<file path="config.mk">
export PLATFORM = asap7
export DESIGN_NAME = wb_arbiter
export DESIGN_NICKNAME = d
export VERILOG_FILES = /design/src/rtl/wb_arbiter.sv
export SDC_FILE = /design/constraint.sdc
export NUM_CORES = 1
export LEC_CHECK = 0
export BUFFER_PORTS_ARGS = -buffer_cell BUFx2_ASAP7_75t_R
export CAP_MARGIN = 10
export CORE_UTILIZATION = 30
export CORNER = WC
export CTS_CLUSTER_SIZE = 25
export DETAILED_ROUTE_END_ITERATION = 16
export GPL_TIMING_DRIVEN = 0
export PLACE_DENSITY_LB_ADDON = 0.08
export SLEW_MARGIN = 20
export SYNTH_ARGS = -nofsm -noshare
export SYNTH_HDL_FRONTEND = slang
export SYNTH_SLANG_ARGS = --single-unit
export TNS_END_PERCENT = 30
</file>
<file path="constraint.sdc">
# times in ps, capacitances in fF
create_clock -name clk -period 1470 [get_ports clk]
set_clock_uncertainty 20 [all_clocks]
set_input_delay 73.5 -clock clk [delete_from_list [all_inputs] [get_ports clk]]
set_output_delay 73.5 -clock clk [all_outputs]
set_load 1 [all_outputs]
</file>
<file path="src/rtl/wb_arbiter.sv">
// wb_arbiter -- write-back arbiter and pending-write scoreboard.
//
// Shares the single register-file write port among three write-back
// requesters (ALU, LSU, MDU). Grant order is: starved LSU, starved MDU,
// ALU, LSU, MDU. LSU and MDU each keep an age counter. A requester becomes
// "starved" once its age reaches STARVE_LIMIT. The winning write is
// registered onto the port, so the write appears one cycle after the grant.
// A 32-entry scoreboard records destinations issued by id. id uses it to
// stall on RAW hazards.
//
// Optional feature: define WB_ARB_BYPASS_EN to add rs1_fwd/rs2_fwd. With it
// defined, busy is suppressed when the queried register is being written
// this cycle.
//
// Ports:
//   clk, rst_n                  clock (rising edge), async active-low reset
//   {alu,lsu,mdu}_valid/rd/data write-back request, destination, result
//   {alu,lsu,mdu}_ready         request granted this cycle (combinational)
//   issue_valid, issue_rd       id issues a register-writing instruction
//   rs1_index, rs2_index        hazard queries
//   rs1_busy, rs2_busy          queried register has a pending write
//   rs1_fwd, rs2_fwd            (WB_ARB_BYPASS_EN) take operand from write_data
//   reg_write, write_index, write_data  register-file write port
module wb_arbiter #(
  parameter int XLEN         = 32,
  parameter int RFIDX_WIDTH  = 5,
  parameter int STARVE_LIMIT = 4
) (
  input  logic                   clk,
  input  logic                   rst_n,
  input  logic                   alu_valid,
  input  logic [RFIDX_WIDTH-1:0] alu_rd,
  input  logic [XLEN-1:0]        alu_data,
  output logic                   alu_ready,
  input  logic                   lsu_valid,
  input  logic [RFIDX_WIDTH-1:0] lsu_rd,
  input  logic [XLEN-1:0]        lsu_data,
  output logic                   lsu_ready,
  input  logic                   mdu_valid,
  input  logic [RFIDX_WIDTH-1:0] mdu_rd,
  input  logic [XLEN-1:0]        mdu_data,
  output logic                   mdu_ready,
  input  logic                   issue_valid,
  input  logic [RFIDX_WIDTH-1:0] issue_rd,
  input  logic [RFIDX_WIDTH-1:0] rs1_index,
  input  logic [RFIDX_WIDTH-1:0] rs2_index,
  output logic                   rs1_busy,
  output logic                   rs2_busy,
`ifdef WB_ARB_BYPASS_EN
  output logic                   rs1_fwd,
  output logic                   rs2_fwd,
`endif
  output logic                   reg_write,
  output logic [RFIDX_WIDTH-1:0] write_index,
  output logic [XLEN-1:0]        write_data
);

  localparam int NREGS = 1 << RFIDX_WIDTH;
  localparam logic [3:0] AGE_LIMIT = STARVE_LIMIT[3:0];

  logic [3:0]             lsu_age_q, lsu_age_d;
  logic [3:0]             mdu_age_q, mdu_age_d;
  logic                   reg_write_q, reg_write_d;
  logic [RFIDX_WIDTH-1:0] write_index_q, write_index_d;
  logic [XLEN-1:0]        write_data_q, write_data_d;
  logic [NREGS-1:0]       sb_q, sb_d;

  logic                   lsu_starved, mdu_starved;
  logic                   any_gnt;
  logic [RFIDX_WIDTH-1:0] sel_rd;
  logic [XLEN-1:0]        sel_data;

  // Grant selection: starved requesters jump ahead of the ALU.
  always_comb begin
    alu_ready   = 1'b0;
    lsu_ready   = 1'b0;
    mdu_ready   = 1'b0;
    sel_rd      = '0;
    sel_data    = '0;
    lsu_starved = lsu_valid && (lsu_age_q == AGE_LIMIT);
    mdu_starved = mdu_valid && (mdu_age_q == AGE_LIMIT);
    if (lsu_starved) begin
      lsu_ready = 1'b1;
      sel_rd    = lsu_rd;
      sel_data  = lsu_data;
    end else if (mdu_starved) begin
      mdu_ready = 1'b1;
      sel_rd    = mdu_rd;
      sel_data  = mdu_data;
    end else if (alu_valid) begin
      alu_ready = 1'b1;
      sel_rd    = alu_rd;
      sel_data  = alu_data;
    end else if (lsu_valid) begin
      lsu_ready = 1'b1;
      sel_rd    = lsu_rd;
      sel_data  = lsu_data;
    end else if (mdu_valid) begin
      mdu_ready = 1'b1;
      sel_rd    = mdu_rd;
      sel_data  = mdu_data;
    end
    any_gnt = alu_ready | lsu_ready | mdu_ready;
  end

  // Next state: ages, write port, scoreboard.
  always_comb begin
    lsu_age_d = lsu_age_q;
    if (!lsu_valid || lsu_ready)   lsu_age_d = '0;
    else if (lsu_age_q != AGE_LIMIT) lsu_age_d = lsu_age_q + 4'd1;

    mdu_age_d = mdu_age_q;
    if (!mdu_valid || mdu_ready)   mdu_age_d = '0;
    else if (mdu_age_q != AGE_LIMIT) mdu_age_d = mdu_age_q + 4'd1;

    // A grant to x0 is consumed but never reaches the register file.
    reg_write_d   = any_gnt && (sel_rd != '0);
    write_index_d = write_index_q;
    write_data_d  = write_data_q;
    if (reg_write_d) begin
      write_index_d = sel_rd;
      write_data_d  = sel_data;
    end

    // Clear first so that a same-edge issue to the same index wins.
    sb_d = sb_q;
    if (reg_write_q) sb_d[write_index_q] = 1'b0;
    if (issue_valid && (issue_rd != '0)) sb_d[issue_rd] = 1'b1;
    sb_d[0] = 1'b0;
  end

  always_ff @(posedge clk or negedge rst_n) begin
    if (!rst_n) begin
      lsu_age_q     <= '0;
      mdu_age_q     <= '0;
      reg_write_q   <= 1'b0;
      write_index_q <= '0;
      write_data_q  <= '0;
      sb_q          <= '0;
    end else begin
      lsu_age_q     <= lsu_age_d;
      mdu_age_q     <= mdu_age_d;
      reg_write_q   <= reg_write_d;
      write_index_q <= write_index_d;
      write_data_q  <= write_data_d;
      sb_q          <= sb_d;
    end
  end

  assign reg_write   = reg_write_q;
  assign write_index = write_index_q;
  assign write_data  = write_data_q;

`ifdef WB_ARB_BYPASS_EN
  // The write landing this cycle can be forwarded instead of stalling.
  assign rs1_fwd  = reg_write_q && (write_index_q == rs1_index) && (rs1_index != '0);
  assign rs2_fwd  = reg_write_q && (write_index_q == rs2_index) && (rs2_index != '0);
  assign rs1_busy = sb_q[rs1_index] && !rs1_fwd;
  assign rs2_busy = sb_q[rs2_index] && !rs2_fwd;
`else
  assign rs1_busy = sb_q[rs1_index];
  assign rs2_busy = sb_q[rs2_index];
`endif

endmodule

</file>
<file path="asap7_excerpts/config.mk">
# Excerpt of asap7/config.mk
# The design's config.mk overrides what is set with ?=.
export DONT_USE_CELLS          = *x1p*_ASAP7* *xp*_ASAP7*
export DONT_USE_CELLS          += SDF* ICG*
export PLACE_DENSITY ?= 0.60
export MIN_ROUTING_LAYER       ?= M2
export MIN_CLK_ROUTING_LAYER   ?= M4
export MAX_ROUTING_LAYER       ?= M7
</file>
<file path="asap7_excerpts/tech.lef">
# Excerpt of asap7/lef/asap7_tech_1x_201209.lef
LAYER M1
  TYPE ROUTING ;
  DIRECTION VERTICAL ;
  PITCH 0.036 ;
  WIDTH 0.018 ;
END M1
LAYER M2
  TYPE ROUTING ;
  DIRECTION HORIZONTAL ;
  WIDTH 0.018 ;
  PITCH 0.045 0.036 ;
END M2
LAYER M3
  TYPE ROUTING ;
  DIRECTION VERTICAL ;
  PITCH 0.036 ;
  WIDTH 0.018 ;
END M3
LAYER M4
  TYPE ROUTING ;
  DIRECTION HORIZONTAL ;
  PITCH 0.048 ;
  WIDTH 0.024 ;
END M4
LAYER M5
  TYPE ROUTING ;
  DIRECTION VERTICAL ;
  PITCH 0.048 ;
  WIDTH 0.024 ;
END M5
LAYER M6
  TYPE ROUTING ;
  DIRECTION HORIZONTAL ;
  PITCH 0.064 ;
  WIDTH 0.032 ;
END M6
LAYER M7
  TYPE ROUTING ;
  DIRECTION VERTICAL ;
  PITCH 0.064 ;
  WIDTH 0.032 ;
  TYPE ROUTING ;
  DIRECTION VERTICAL ;
END M7
# Excerpt of asap7/lef/asap7sc7p5t_28_R_1x_220121a.lef
SITE asap7sc7p5t
  CLASS CORE ;
  SIZE 0.054 BY 0.270 ;
END asap7sc7p5t
</file>
<file path="asap7_excerpts/setRC.tcl">
# Excerpt of asap7/setRC.tcl
# kohm/um and fF/um, for estimates until the routed wires are extracted.
set_layer_rc -layer M2 -resistance 4.62311E-02 -capacitance 1.84542E-01
set_layer_rc -layer M3 -resistance 3.63251E-02 -capacitance 1.53955E-01
set_layer_rc -layer M4 -resistance 2.03083E-02 -capacitance 1.89434E-01
set_layer_rc -layer M5 -resistance 1.93005E-02 -capacitance 1.71593E-01
set_layer_rc -layer M6 -resistance 1.18619E-02 -capacitance 1.76146E-01
set_layer_rc -layer M7 -resistance 1.25311E-02 -capacitance 1.47030E-01
set_wire_rc -signal -resistance 3.23151E-02 -capacitance 1.73323E-01
set_wire_rc -clock -resistance 5.13971E-02 -capacitance 1.44549E-01
</file>
<file path="asap7_excerpts/cells.lib">
/* An excerpt, not the whole library; the values are those that the flow read. Cells: for some kinds
   of gate, the type with the most instances after synthesis of run 1. Some cells of the worst setup
   path after synthesis of run 1 are included. Delay tables are given for some arcs of that path.
   All files have the units and conditions of the first. Everything else is left out. */
/* asap7/lib/NLDM/asap7sc7p5t_AO_RVT_SS_nldm_211120.lib.gz */
library (asap7sc7p5t_AO_RVT_SS_nldm_211120) {
  delay_model : table_lookup;
  capacitive_load_unit (1,ff);
  leakage_power_unit : "1pW";
  time_unit : "1ps";
  voltage_unit : "1V";
  nom_temperature : 100;
  nom_voltage : 0.63;
  operating_conditions (PVT_0P63V_100C) {
    process : 1;
    temperature : 100;
    voltage : 0.63;
  }
  cell (AO21x1_ASAP7_75t_R) {
    area : 0.08748;
    leakage_power () {
      value : 1595.57;
    }
    pin (Y) {
      direction : output;
      function : "(A1 * A2) + (B)";
    }
    pin (A1) {
      direction : input;
      capacitance : 0.514506;
    }
    pin (A2) {
      direction : input;
      capacitance : 0.528252;
    }
    pin (B) {
      direction : input;
      capacitance : 0.529141;
    }
  }
}
/* asap7/lib/NLDM/asap7sc7p5t_INVBUF_RVT_SS_nldm_220122.lib.gz */
library (asap7sc7p5t_INVBUF_RVT_SS_nldm_211120) {
  lu_table_template (delay_template_7x7_x1) {
    variable_1 : input_net_transition;
    variable_2 : total_output_net_capacitance;
  }
  cell (BUFx6f_ASAP7_75t_R) {
    area : 0.1458;
    pin (Y) {
      direction : output;
      function : "A";
      timing () {
        related_pin : "A";
        timing_sense : positive_unate;
        timing_type : combinational;
        cell_rise (delay_template_7x7_x1) {
          index_1 ("5, 10, 20, 40, 80, 160, 320");
          index_2 ("2.88, 5.76, 11.52, 23.04, 46.08, 92.16, 184.32");
          values ( \
            "20.5335, 24.3213, 31.0418, 43.7513, 68.6791, 118.332, 217.476", \
            "22.4354, 26.2877, 32.9521, 45.683, 70.6435, 120.283, 219.439", \
            "26.0903, 29.8465, 36.5101, 49.2132, 74.2049, 123.891, 223.056", \
            "32.6793, 36.4116, 43.1712, 55.8653, 80.8319, 130.511, 229.672", \
            "41.9632, 45.89, 52.7456, 65.4894, 90.5078, 140.126, 239.295", \
            "55.0518, 59.2984, 66.3618, 79.146, 104.113, 153.693, 252.871", \
            "72.2747, 77.3622, 84.9622, 97.9026, 122.668, 172.183, 271.924" \
          );
        }
      }
    }
    pin (A) {
      direction : input;
      capacitance : 1.11924;
    }
  }
  cell (INVx1_ASAP7_75t_R) {
    area : 0.04374;
    leakage_power () {
      value : 707.158;
    }
    pin (Y) {
      direction : output;
      function : "!A";
    }
    pin (A) {
      direction : input;
      capacitance : 0.578766;
    }
  }
}
/* asap7/lib/NLDM/asap7sc7p5t_SEQ_RVT_SS_nldm_220123.lib */
library (asap7sc7p5t_SEQ_RVT_SS_nldm_220123) {
  cell (DFFASRHQNx1_ASAP7_75t_R) {
    area : 0.37908;
    leakage_power () {
      value : 4004.39;
    }
    pin (QN) {
      direction : output;
      function : "IQN";
    }
    pin (CLK) {
      direction : input;
      capacitance : 0.433982;
    }
    pin (D) {
      direction : input;
      capacitance : 0.527811;
    }
    pin (RESETN) {
      direction : input;
      capacitance : 0.704025;
    }
    pin (SETN) {
      direction : input;
      capacitance : 1.02641;
    }
    ff (IQN,IQNN) {
      clear : "!SETN";
      clocked_on : "CLK";
      next_state : "!D";
      preset : "!RESETN";
    }
  }
}
/* asap7/lib/NLDM/asap7sc7p5t_SIMPLE_RVT_SS_nldm_211120.lib.gz */
library (asap7sc7p5t_SIMPLE_RVT_SS_nldm_211120) {
  lu_table_template (delay_template_7x7_x1) {
    variable_1 : input_net_transition;
    variable_2 : total_output_net_capacitance;
  }
  cell (NOR2x2_ASAP7_75t_R) {
    area : 0.1458;
    pin (Y) {
      direction : output;
      function : "(!A * !B)";
      timing () {
        related_pin : "B";
        timing_sense : negative_unate;
        timing_type : combinational;
        cell_rise (delay_template_7x7_x1) {
          index_1 ("5, 10, 20, 40, 80, 160, 320");
          index_2 ("1.44, 2.88, 5.76, 11.52, 23.04, 46.08, 92.16");
          values ( \
            "12.3459, 17.1051, 26.3921, 44.7847, 81.5403, 154.86, 301.297", \
            "13.7736, 18.5848, 27.926, 46.3576, 82.9721, 156.307, 302.844", \
            "16.6781, 21.4803, 30.8185, 49.2726, 85.8668, 159.17, 305.61", \
            "20.7427, 27.0768, 37.1449, 55.6709, 92.3044, 165.312, 311.849", \
            "25.6614, 34.1829, 47.7069, 68.4338, 105.231, 178.364, 324.004", \
            "31.064, 42.6619, 60.8391, 88.4123, 131.155, 204.422, 350.074", \
            "36.9558, 51.8464, 76.2493, 112.993, 170.197, 256.391, 402.976" \
          );
        }
      }
    }
    pin (A) {
      direction : input;
      capacitance : 1.81013;
    }
    pin (B) {
      direction : input;
      capacitance : 1.92722;
    }
  }
  cell (OR4x1_ASAP7_75t_R) {
    area : 0.10206;
    pin (Y) {
      direction : output;
      function : "(A) + (B) + (C) + (D)";
      timing () {
        related_pin : "D";
        timing_sense : positive_unate;
        timing_type : combinational;
        cell_fall (delay_template_7x7_x1) {
          index_1 ("5, 10, 20, 40, 80, 160, 320");
          index_2 ("0.72, 1.44, 2.88, 5.76, 11.52, 23.04, 46.08");
          values ( \
            "56.8821, 63.1783, 73.3117, 90.016, 119.582, 175.923, 287.422", \
            "57.9101, 64.2198, 74.318, 91.0416, 120.609, 176.954, 288.462", \
            "59.705, 66.0229, 76.118, 92.8381, 122.403, 178.752, 290.258", \
            "62.8918, 69.2171, 79.3043, 96.0238, 125.631, 181.93, 293.455", \
            "68.3739, 74.7798, 84.9038, 101.72, 131.353, 187.615, 299.114", \
            "75.2236, 81.9544, 92.5313, 109.861, 140.027, 196.596, 308.073", \
            "85.4376, 92.6479, 103.887, 121.816, 152.666, 209.758, 321.758" \
          );
        }
      }
    }
    pin (A) {
      direction : input;
      capacitance : 0.553988;
    }
    pin (B) {
      direction : input;
      capacitance : 0.50988;
    }
    pin (C) {
      direction : input;
      capacitance : 0.505853;
    }
    pin (D) {
      direction : input;
      capacitance : 0.524946;
    }
  }
}
</file>
Word level (Yosys, flattened, before mapping)
Cells that the tools add are included.
- output and inout bits: 43
- logic and storage cells: 73
- bits in registers: 77
- bits of input ports: 132
- $lt $le $gt $ge: 6
- mux-type cells: 36
- reduce and logical (&&, ||, !) cells: 14
- equality and inequality tests: 4
- bitwise gates (word level): 5
- add/subtract/negate cells: 2
- operators with widths (cell ; number):
    $mux 32 ; 7
    $and 32x32->32 ; 1
    $not 32->32 ; 1
    $or 32x32->32 ; 1
    $mux 5 ; 5
    $lt 5x6->1 const B ; 4
    $mux 1 ; 16
    $mux 4 ; 4
    $bmux 1 s5 ; 2
    $demux 1 s5 ; 2
    $ge 5x1->1 const B ; 2
    $reduce_bool 5->1 ; 2
    $add 4x1->4 const B ; 2
    $eq 4x3->1 const B ; 2
    $ne 4x3->1 const B ; 2
    $logic_and 1x1->1 ; 6
    $reduce_bool 2->1 ; 2
    $logic_not 1->1 ; 2
    $logic_or 1x1->1 ; 2
    $or 1x1->1 ; 2

Longest topological paths before layout
Gate-level depths: netlist of run 1.
- depth after elaboration: 9
- gate-level depth with buffers: 10
- gate-level depth less buffers: 7

Worst setup path after synthesis of run 1
OpenSTA, ideal clock, no wires.
- kind: reg-to-reg
- start point: register lsu_age_q[1]
- end point: register write_data_q[10] (netlist: write_data[10])
- period minus slack after synthesis: 577.4 ps
- library setup time: 34.0 ps
- required time: 1416.0 ps
- arrival: 523.4 ps
- buffers on the path: 3
- cell stages (with the launch flop): 11
- path slack: 892.6 ps
- cell sequence: DFFASRHQNx1 > NAND2x1 > OR4x1 > AND3x1 > BUFx3 > AO22x1 > OR5x1 > BUFx3 > NOR2x2 > BUFx6f > OA21x2
- longest elaborated chain between the ends: 6
- elaborated cells between the ends (all ways): 11
- those cells by class: 1 x eq/ne; 5 x mux; 2 x bitwise; 3 x reduce/logical
- ends and longest elaborated chain (element ; RTL line ; text):
    start, declared ; 61 ; logic [3:0] lsu_age_q, lsu_age_d;
    start signal, assigned ; 141 ; lsu_age_q <= lsu_age_d;
    $eq 4x3->1 * ; 80 ; lsu_starved = lsu_valid && (lsu_age_q == AGE_LIMIT);
    $logic_and 1x1->1 * ; 80 ;
    $mux 1 ; 82 ; if (lsu_starved) begin
    $or 1x1->1 (2 in a row) ; 103 ; any_gnt = alu_ready | lsu_ready | mdu_ready;
    $logic_and 1x1->1 ; 117 ; reg_write_d = any_gnt && (sel_rd != '0);
    end signal, assigned ; 145 ; write_data_q <= write_data_d;
    end, declared ; 65 ; logic [XLEN-1:0] write_data_q, write_data_d;
Every way passes the cells marked *; elsewhere a longest branch is shown, timed or not.
A chain may end at the register's enable or synchronous reset.

Final worst setup path of run 1
- start point: register lsu_age_q[1]
- end point: register write_data_q[24] (netlist: write_data[24])
The elaborated chain is that of the path after synthesis.

Use of the excerpt's cells after synthesis of run 1
- cells by type (cell type ; number ; area of all instances (um^2)):
    AO21x1 ; 84 ; 7.348
    INVx1 ; 84 ; 3.674
    DFFASRHQNx1 ; 77 ; 29.189
    BUFx6f ; 3 ; 0.437
    NOR2x2 ; 1 ; 0.146
    OR4x1 ; 1 ; 0.102
    other types (20) ; 295 ; 30.035
    total ; 545 ; 70.932

Cell delays on the worst setup path before layout of run 1
OpenSTA, ideal clock, no wires.
- kind: reg-to-reg
- launch clock arrival: 0.0 ps
- arcs (cell type ; timing arc ; edge in and out ; input transition (ps) ; fanout ; load capacitance (fF) ; cell delay (ps) ; arrival at the output (ps)):
    DFFASRHQNx1 ; CLK to QN ; rise to rise ; 0.0 ; 4 ; 3.20 ; 97.7 ; 97.7
    NAND2x1 ; B to Y ; rise to fall ; 66.5 ; 1 ; 0.52 ; 19.2 ; 116.9
    OR4x1 ; D to Y ; fall to fall ; 22.0 ; 5 ; 3.06 ; 77.5 ; 194.3
    AND3x1 ; B to Y ; fall to fall ; 46.2 ; 1 ; 0.59 ; 33.4 ; 227.8
    BUFx3 ; A to Y ; fall to fall ; 12.3 ; 10 ; 4.36 ; 33.5 ; 261.3
    AO22x1 ; B1 to Y ; fall to fall ; 22.0 ; 2 ; 0.88 ; 43.2 ; 304.6
    OR5x1 ; D to Y ; fall to fall ; 19.3 ; 1 ; 0.59 ; 71.2 ; 375.7
    BUFx3 ; A to Y ; fall to fall ; 24.7 ; 7 ; 5.22 ; 39.7 ; 415.4
    NOR2x2 ; B to Y ; fall to rise ; 24.8 ; 10 ; 6.91 ; 36.0 ; 451.4
    BUFx6f ; A to Y ; rise to rise ; 60.3 ; 10 ; 5.15 ; 40.4 ; 491.9
    OA21x2 ; A1 to Y ; rise to rise ; 20.1 ; 1 ; 0.53 ; 31.6 ; 523.4
- arrival: 523.4 ps
- required time: 1416.0 ps
- path slack: 892.6 ps

==> flow_summary.json, run 1 <==
{
  "status": "finished clean",
  "ioPinCount": 175,
  "fin_crit_sh": 0.4317,
  "drive_gt1_frac": 0.3720,
  "first_pass_iters": 3,
  "timing.final.ws_setup_ps": 835.5,
  "final_antenna_net_count": 0,
  "grtUsagem2": 0.1725,
  "drv_slew": 0,
  "cts_root_buffer": "BUFx4",
  "wl_m4_um": 165,
  "gp_congestion": 0.5560,
  "start_util": 0.3059,
  "wl_m2_um": 758,
  "synth.distinct_cells": 26,
  "route.vias.total": 6200,
  "cts_buffer_depth": 2,
  "yosysSeqAreaShare": 0.4115,
  "grt_pass1_vias": 6051,
  "drt-vias-per-instance": 6.652,
  "ir_drop_v": 0.0005421,
  "synthAdderAreaFrac": 0,
  "ys_ff_latch": 77,
  "synth_area_per_cell_um2": 0.1302,
  "critical_path_class": "register to register",
  "clock_latency_ps": 93,
  "cts_tree": "done",
  "cts_buffers": 9,
  "period_needed_ps": 634.5,
  "wl_m3_um": 966,
  "fin_nets": 947,
  "grt-ovfl-total": 0,
  "synth-simple-area-share": 0.1542,
  "yosysWarnings": 1,
  "dr.first_iter.drc_count": 121,
  "synth_top_cell_area_share": 0.4115,
  "worst_slew_pin_slew_ps": 194.9,
  "grt_first_pass_wirelength_um": 3045,
  "r2r_slack_ps": 835,
  "worstPathArrival_ps": 680,
  "synth_comb_area_leader": "compound AO/OA/AOI/OAI gates",
  "finalSetupTns_ps": 0,
  "syn-cell-area_um2": 70.93,
  "setup-violations-final": 0,
  "max-slew-margin-rel": 0.3909,
  "synth_compound_area_frac": 0.3361,
  "wirelength_um": 1986,
  "die_x_um": 17.38,
  "leakage_nw": 850.9,
  "hold_violations": 0,
  "cts_resized": 0,
  "p_per_area_mw_per_mm2": 1829,
  "syn_inst": 545,
  "synth_top_area_cell": "DFFASRHQNx1",
  "fin_area_um2": 93.24,
  "core_area_um2": 231.9,
  "drc": 0,
  "synthTopCellsByArea": "DFFASRHQNx1 41%, AO21x1 10%, AO22x1 6.5%",
  "maxCapViolCount": 0,
  "fillCellCount": 1234,
  "dpl.hpwl_um": 1594,
  "dieArea_um2": 301.9,
  "clk_pin_slew_worst_paths_ps": 36,
  "cp-start-kind": "register",
  "port_buffers": 174,
  "rows": 56,
  "die_h_um": 17.38,
  "grtUsagem4": 0.02906,
  "dpl_cell_area_um2": 90.83,
  "post-cts-setup-buffer-count": 0,
  "synthXorXnorAreaFrac": 0.006783,
  "cp.required_ps": 1516,
  "fin_util": 0.4021,
  "grtUsagem3": 0.1587,
  "grt_max_degree": 31,
  "htree_levels": 3,
  "grt-busiest-layer": "M2",
  "hold_path_class": "input pin to asynchronous set/reset pin",
  "fmax_ghz": 1.576,
  "areaGrowthSynthToFinish_pct": 31.45,
  "num_antenna_cells": 0,
  "wl_per_cell_um": 2.131,
  "track_usage": 0.07906,
  "clkSinkCount": 77,
  "endpoint_kind": "register",
  "dpl_worst_slack_ps": 834.1,
  "crit_fanout": 10,
  "rsz0062_at_grt": "false"
}
[cell usage in the layout, fill, tap and decap left out]
master,synthesis,final
NOR2x2,1,1
OR4x1,1,1
BUFx3,5,5
BUFx16f,0,1
AND3x1,21,21
OR3x1,52,52
NAND2x1,27,27
BUFx4,0,9
XOR2x2,3,3
NOR2x1,9,9
BUFx6f,3,3
AO22x1,35,35
OA21x2,38,38
OAI21x1,27,27
BUFx12f,0,1
AND4x1,7,7
AND2x2,1,1
DFFASRHQNx1,77,77
INVx3,0,2
OA211x2,29,29
BUFx8,0,2
INVx1,84,84
BUFx10,0,2
AO21x1,84,84
AO32x1,1,1
AOI21x1,3,3
BUFx4f,0,1
OR5x1,2,2
OAI22x1,3,3
BUFx2,26,207
TIEHIx1,1,77
AO221x1,4,4
AND5x1,1,1
[flip-flops by register name, indices dropped and copies added (netlist names)]
name,cells
write_data,32
sb_q,31
reg_write,1
write_index,5
mdu_age_q,4
lsu_age_q,4
[critical path, cell delays in order (launching register included)]
cell	delay [ps]
DFFASRHQNx1	114
NAND2x1	21
OR4x1	81
AND3x1	35
BUFx3	37
AO221x1	57
OR5x1	67
BUFx3	42
NOR2x2	44
BUFx6f	47
OA21x2	35
[final cells by class]
cell class | count | area [µm²] | area share
Clock inverter | 2 | 0.1458 | 0.001564
Buffer | 34 | 2.770 | 0.02971
Timing Repair Buffer | 183 | 13.82 | 0.1482
Tap cell | 112 | 3.266 | 0.03503
Inverter | 84 | 3.674 | 0.03941
Tie cell | 77 | 3.368 | 0.03612
Multi-Input combinational cell | 349 | 35.25 | 0.3781
Clock buffer | 14 | 1.750 | 0.01876
Sequential cell | 77 | 29.19 | 0.3131
[synthesized netlist by cell type]
cell type	count
AND4x1	7
AOI21x1	3
AO21x1	84
DFFASRHQNx1	77
NOR2x1	9
INVx1	84
OAI22x1	3
TIEHIx1	1
BUFx3	5
OAI21x1	27
OA21x2	38
OR3x1	52
AND2x2	1
NAND2x1	27
AND5x1	1
OR5x1	2
AO32x1	1
AO221x1	4
XOR2x2	3
NOR2x2	1
OA211x2	29
BUFx2	26
OR4x1	1
BUFx6f	3
AND3x1	21
AO22x1	35
[repair_timing]
action	in CTS	in global routing
setup endpoints to repair	0	0
hold buffers	6	1
hold endpoints to repair	36	1
[final timing paths]
check | startpoint | endpoint | cells past startpoint
worst min-delay path | rst_n | write_data[30]$_DFFE_PN0P_ | 4
worst max register to register | lsu_age_q[1]$_DFF_PN0_ | write_data[24]$_DFFE_PN0P_ | 10
min in group clk | mdu_data[9] | write_data[9]$_DFFE_PN0P_ | 3
worst min register to register | sb_q[2]$_DFF_PN0_ | sb_q[2]$_DFF_PN0_ | 1
worst max-delay path | lsu_age_q[1]$_DFF_PN0_ | write_data[24]$_DFFE_PN0P_ | 10
max in group asynchronous | rst_n | sb_q[18]$_DFF_PN0_ | 4
[through the flow]
stage | hold slack [ps] | total power [W] | instances
3_3_place_gp | 64.46 | 0.0001362 | 907
2_1_floorplan | 25.25 | 0.0001184 | 621
3_5_place_dp | 67.34 | 0.0001373 | 909
6_report | 17.39 | 0.0001706 | 932
4_1_cts | 0.1155 | 0.0001715 | 931
5_1_grt | 11.00 | 0.0001774 | 932
[where the power goes]
part | total, W | switching [W] | internal (W)
logic | 0.0000663 | 0.0000308 | 0.0000349
registers | 0.0000699 | 0.00000983 | 0.0000599
clock network | 0.0000344 | 0.0000167 | 0.0000176
total | 0.000171 | 0.0000573 | 0.000112
[logic make-up after synthesis]
| group | after synthesis |
|---|---|
| other | 1 |
| AOI/OAI and AO/OA | 224 |
| xor gates and xnor gates | 3 |
| DFF | 77 |
| buffers and inverters | 118 |
| and+or+nand+nor | 122 |
[routing by layer]
metal / share of wire / up-vias
M1: - / 2381
M2: 0.38 / 3349
M3: 0.49 / 376
M4: 0.083 / 94
M5: 0.048 / 0
M6: 0 / 0
M7: 0 / -
Note: power is estimated with default switching activity, not from simulation.
==> inputs of run 2 (changes only) <==
==> constraint.sdc (replaced) <==
# times in ps, capacitances in fF
create_clock -name clk -period 580 [get_ports clk]
set_clock_uncertainty 20 [all_clocks]
set_input_delay 29 -clock clk [delete_from_list [all_inputs] [get_ports clk]]
set_output_delay 29 -clock clk [all_outputs]
set_load 1 [all_outputs]
==> run 2 against run 1 <==
  * The run now ends with negative setup slack unresolved
  * Non-clock buffer count rose by 154
  * Clock power rose to 2.5 times the previous value
  * Critical path depth did not move
  * Register-to-register slack got worse by 840 ps
  * Final cell count rose by 17%
  * Wire length rose by 5.9%
  * Worst hold slack got worse by 12 ps
==> flow_summary.json, run 2 (synthesis results as in run 1) <==
{
  "status": "finished, violations left",
  "failed_checks": "negative setup slack",
  "path_cells": "BUFx3 > AND5x2 > OAI21x1 > BUFx3 > AO22x2 > OR5x1 > BUFx6f > NOR2x2 > BUFx3 > AO221x1",
  "grt_pass1_vias": 6771,
  "wl_per_cell_um": 1.937,
  "final_common_cell": "BUFx2",
  "largest_register_ffs": 32,
  "fin_util": 0.4525,
  "route.vias.total": 6887,
  "crit_fanout": 7,
  "start_util": 0.3059,
  "core_area_um2": 231.9,
  "fin_nets": 1101,
  "dieArea_um2": 301.9,
  "maxCapViolCount": 0,
  "track_usage": 0.08414,
  "wirelength_um": 2104,
  "areaGrowthSynthToFinish_pct": 47.91,
  "rows": 56,
  "wl_m4_um": 163,
  "setup-violations-final": 8,
  "drt-vias-per-instance": 6.342,
  "cts_buffer_depth": 2,
  "crit_family": "simple AND/OR/NAND/NOR gates",
  "ir_drop_v": 0.001393,
  "grt-ovfl-total": 0,
  "ioPinCount": 175,
  "cts_buffers": 9,
  "dpl_worst_slack_ps": -49.88,
  "wl_m3_um": 1061,
  "rsz0062_at_grt": "true",
  "wl_m2_um": 789,
  "htree_levels": 3,
  "power.total_w": 0.0004509,
  "drive_gt1_frac": 0.4764,
  "hold_violations": 0,
  "cp.required_ps": 623,
  "max_stage_delay_ps": 102,
  "first_pass_iters": 3,
  "crit_buf_inv": 4,
  "grt_max_degree": 31,
  "finalSetupTns_ps": -8.442,
  "drc": 0,
  "path_common_cell": "BUFx3",
  "worst_slew_pin_slew_ps": 196.0,
  "hold_path_class": "input pin to register",
  "drv_slew": 0,
  "crit_path_top_delay_cell": "DFFASRHQNx1",
  "cp-start-kind": "register",
  "clkSinkCount": 77,
  "clk_pin_slew_worst_paths_ps": 35,
  "cts_root_buffer": "BUFx4",
  "fin_crit_sh": 1.007,
  "num_antenna_cells": 0,
  "mostFrequentLayoutCells": "350 x BUFx2, 83 x INVx1, 83 x AO21x1",
  "endpoint_kind": "register",
  "critical_path_class": "register to register",
  "period_needed_ps": 584.1,
  "grt_first_pass_wirelength_um": 3272,
  "timing.final.ws_setup_ps": -4.123,
  "p_per_area_mw_per_mm2": 4298,
  "worstPathArrival_ps": 627,
  "clock_latency_ps": 92,
  "gp_congestion": 0.5560,
  "dr.first_iter.drc_count": 126,
  "dpl.hpwl_um": 1594,
  "fmax_ghz": 1.712,
  "die_x_um": 17.38,
  "cts_tree": "done",
  "die_h_um": 17.38,
  "leakage_nw": 1037,
  "port_buffers": 174,
  "max-slew-margin-rel": 0.3874,
  "final_antenna_net_count": 0
}
[run 2: cell count changes in the layout (fill, tap and decap cells not counted), moves of 2 or more]
cell | previous run | this run
BUFx2 | 207 | 350
BUFx3 | 5 | 15
AO22x1 | 35 | 33
AO22x2 | 0 | 2
[run 2: report_power, final]
part	internal (W)	switching, W	total, W
registers	0.000152	0.0000245	0.000177
clock network	0.0000446	0.0000427	0.0000873
logic	0.000103	0.0000832	0.000187
total	0.000299	0.000150	0.000451
[run 2: final timing paths]
path                                              end                     start  depth (start not counted)  slack, ps
min in group asynchronous  write_data[30]$_DFFE_PN0P_                     rst_n                          6         26
setup reg to reg           write_index[1]$_DFFE_PN0P_  mdu_age_q[1]$_DFFE_PN0P_                         10         -4
max in group asynchronous          sb_q[13]$_DFF_PN0_                     rst_n                          7        438
setup / recovery           write_index[1]$_DFFE_PN0P_  mdu_age_q[1]$_DFFE_PN0P_                         10         -4
hold / removal             write_data[14]$_DFFE_PN0P_              alu_data[14]                          4          6
hold reg to reg                     sb_q[1]$_DFF_PN0_         sb_q[1]$_DFF_PN0_                          1         70
[run 2: timing repair]
item                                   CTS  global route
hold buffers                           119             2
gates cloned                             1             0
gates resized for setup                  8             5
pin swaps                                9            20
setup endpoints to repair               38            37
endpoints found under the hold margin  121             2
setup buffers                           38             3
[run 2: cell type report]
class / instances / area (µm²)
repair buffers: 338 / 25.27
plain buffers: 33 / 2.770
clock inverters: 2 / 0.1458
clock buffers: 14 / 1.750
well taps: 112 / 3.266
fillers: 1255 / 127.0
flip-flops and latches: 77 / 29.19
inverters: 84 / 3.689
multi-input cells: 349 / 35.47
tie cells: 77 / 3.368
[run 2: worst min-delay path, delay by kind of cell]
family	cells	cell delay, ps
buffers and inverters	1	22
AOI/OAI and AO/OA	3	94
[run 2: layer usage]
metal	share of wire	track usage
M7	0	0
M6	0	0
M5	0.042	0.02523
M4	0.077	0.02724
M3	0.50	0.1774
M2	0.38	0.1794
[run 2: metrics by stage]
stage	area, µm²	hold slack (ps)	cells
floorplan	74.26	-19.25	621
global placement	90.21	51.17	907
detailed placement	90.83	26.20	909
CTS	104.7	0.5408	1083
global route	104.9	0.2659	1086
finish	104.9	5.677	1086
==> inputs of run 3 (changes only) <==
--- a/config.mk
+++ b/config.mk
@@ -5,6 +5,7 @@
 export SDC_FILE = /design/constraint.sdc
 export NUM_CORES = 1
 export LEC_CHECK = 0
+export ABC_AREA = 1
 export BUFFER_PORTS_ARGS = -buffer_cell BUFx2_ASAP7_75t_R
 export CAP_MARGIN = 10
 export CORE_UTILIZATION = 30
==> run 3 against run 2 <==
  * The flow now finishes without violations
  * Sequential share of layout area decreased by 3.9 points
  * Synthesized cell count up 22%
  * Final area rose by 16%
  * Count of clock-buffer cells in the layout shrank 1
  * Sequential cell count unchanged
  * Worst hold slack got worse by 0.82 ps
  * Die area rose by 18%
  * Fmax up 5.6%
  * Critical path type unchanged
  * Largest cell class unchanged
  * Highest routed layer unchanged
==> flow_summary.json, run 3 <==
{
  "status": "finished clean",
  "clkSinkCount": 77,
  "multiInputGateArea_um2": 48.65,
  "track_usage": 0.08285,
  "port_buffers": 170,
  "fin_cells": 1256,
  "mostFrequentLayoutCells": "392 x BUFx2, 110 x NAND2x1, 92 x INVx1",
  "dpl_cell_area_um2": 105.2,
  "final_antenna_net_count": 0,
  "synthXorXnorAreaFrac": 0.003766,
  "fillCellCount": 1571,
  "ys_ff_latch": 77,
  "clock_latency_ps": 93,
  "yosys-top-cells-count": "110 x NAND2x1, 92 x INVx1, 90 x OAI21x1, 77 x DFFASRHQNx1, 61 x AO21x1",
  "ioPinCount": 175,
  "cp-start-kind": "register",
  "seq_area_um2": 29.19,
  "crit_fanout": 10,
  "fmax_ghz": 1.809,
  "leakage_nw": 1166,
  "synth_compound_area_frac": 0.2932,
  "critical_path_class": "register to register",
  "start_util": 0.3030,
  "core_area_um2": 281.1,
  "async_flop_share": 1.000,
  "synth-simple-area-share": 0.2742,
  "dpl.hpwl_um": 1809,
  "route.vias.total": 7482,
  "switching_share": 0.3552,
  "grt_max_degree": 29,
  "wl_per_cell_um": 1.869,
  "maxCapViolCount": 0,
  "final_common_cell": "BUFx2",
  "clk_pin_slew_worst_paths_ps": 35,
  "gp_congestion": 0.5457,
  "dr.first_iter.drc_count": 98,
  "ir_drop_v": 0.001124,
  "htree_levels": 3,
  "fin_area_um2": 122.1,
  "place_inst": 1037,
  "power.total_w": 0.0004323,
  "worstPathArrival_ps": 595,
  "pwr-share-comb": 0.445,
  "pwr-share-seq": 0.363,
  "synthTopCellsByArea": "DFFASRHQNx1 34%, OAI21x1 12%, NAND2x1 11%",
  "p_sw_w": 0.0001536,
  "drive_gt1_frac": 0.4390,
  "die_h_um": 18.85,
  "synth_area_per_cell_um2": 0.1281,
  "synth.distinct_cells": 29,
  "max-slew-margin-rel": 0.3484,
  "wirelength_um": 2347,
  "first_pass_iters": 4,
  "yosysMostFrequentCell": "NAND2x1",
  "dieArea_um2": 355.3,
  "timing.final.ws_setup_ps": 27.10,
  "drv_slew": 0,
  "drt-vias-per-instance": 5.957,
  "areaGrowthSynthToFinish_pct": 43.34,
  "dpl_worst_slack_ps": -10.16,
  "syn_inst": 665,
  "grt_first_pass_wirelength_um": 3807,
  "pwr-share-clk": 0.191,
  "num_antenna_cells": 0,
  "rsz0062_at_grt": "false",
  "rows": 62,
  "synth_top_cell_area_share": 0.3427,
  "synth_comb_area_leader": "compound AO/OA/AOI/OAI gates",
  "grt-ovfl-total": 0,
  "yosysWarnings": 1,
  "die_x_um": 18.85,
  "synthFlopType": "DFFASRHQNx1",
  "drc": 0,
  "endpoint_kind": "register",
  "internal_power_w": 0.0002775,
  "fin_crit_sh": 0.9533,
  "cp.required_ps": 623,
  "yosysSeqAreaShare": 0.3427,
  "cts_tree": "done",
  "period_needed_ps": 552.9,
  "synth_top_area_cell": "DFFASRHQNx1",
  "cts_buffer_depth": 2,
  "synthAdderAreaFrac": 0,
  "hold_violations": 0,
  "cts_root_buffer": "BUFx4",
  "hold_path_class": "input pin to register",
  "syn-cell-area_um2": 85.18,
  "worst_slew_pin_slew_ps": 208.5,
  "cts_buffers": 9,
  "grt_pass1_vias": 7630,
  "fin_nets": 1262,
  "p_per_area_mw_per_mm2": 3541,
  "setup-violations-final": 0,
  "largest_register_ffs": 32
}
[run 3: changes by cell type after synthesis, moves of 9 or more]
| cell | previous run | this run |
|---|---|---|
| NAND2x1 | 27 | 110 |
| OA211x2 | 29 | 1 |
| AOI21x1 | 3 | 24 |
| AO22x1 | 35 | 0 |
| AO21x1 | 84 | 61 |
| AND3x1 | 21 | 32 |
| OR3x1 | 52 | 3 |
| NAND3x1 | 0 | 36 |
| NOR2x1 | 9 | 23 |
| OAI21x1 | 27 | 90 |
| AND2x2 | 1 | 13 |
| AOI211x1 | 0 | 9 |
[run 3: what timing repair did]
action,CTS,global route
setup buffers,4,2
pin swaps,1,0
gates resized for setup,1,3
endpoints found under the hold margin,125,0
hold buffers,200,0
setup endpoints to repair,31,8
[run 3: critical path: stages, from the launching register on]
cell and delay [ps]:
DFFASRHQNx1 105, INVx1 23, AND3x4 46, AND2x2 42, AOI21x1 69, BUFx3 73
NAND2x1 24, NAND3x1 28, BUFx2 30, BUFx2 26, OAI21x1 17, OAI21x1 15
[run 3: power by group through the flow]
stage	Sequential, W	Combinational [W]	Clock, W
floorplan	0.000156	0.000128	0
global placement	0.000160	0.000171	0
detailed placement	0.000160	0.000173	0
CTS	0.000157	0.000194	0.0000846
global route	0.000159	0.000205	0.0000886
finish	0.000157	0.000192	0.0000828
[run 3: path summary, 6_finish.rpt]
check                                            from  depth (start not counted)  slack (ps)                    endpoint
setup / recovery               lsu_age_q[2]$_DFF_PN0_                         11          27   write_data[4]$_DFFE_PN0P_
hold / removal                            issue_rd[1]                          4           5          sb_q[28]$_DFF_PN0_
setup reg to reg               lsu_age_q[2]$_DFF_PN0_                         11          27   write_data[4]$_DFFE_PN0P_
hold reg to reg            write_data[16]$_DFFE_PN0P_                          1          60  write_data[16]$_DFFE_PN0P_
max in group asynchronous                       rst_n                          6         341  write_data[27]$_DFFE_PN0P_
min in group asynchronous                       rst_n                          4          16          sb_q[31]$_DFF_PN0_
[run 3: final cells by class]
type                    count  area share
plain buffers              30     0.02532
clock buffers              13     0.01397
inverters                  96     0.03523
multi-input cells         461      0.3985
flip-flops and latches     77      0.2391
well taps                 124     0.02962
tie cells                  77     0.02759
repair buffers            378      0.2307
[run 3: routing by layer]
metal  vias to the layer above  global-route usage  wire length, µm
M3                         288              0.1726             1175
M7                           -                   0                0
M2                        4040              0.1756              920
M1                        3036                   -                -
M5                           0             0.03157              121
M6                           0                   0                0
M4                         118             0.02387              130
[run 3: cell families after synthesis]
kind of cell | Yosys count
compound gates | 230
simple gates | 229
buf+inv | 126
flops | 77
xor+xnor | 2
other cells | 1
[run 3: metrics by stage]
step | hold slack, ps | utilization | TNS, ps
2_1_floorplan | -19.25 | - | 0
3_3_place_gp | 61.32 | 0.3717 | -259.8
6_report | 4.859 | 0.4343 | 0
4_1_cts | 0.5969 | 0.4335 | 0
5_1_grt | 1.058 | 0.4343 | 0
3_5_place_dp | 25.76 | 0.3742 | -173.8
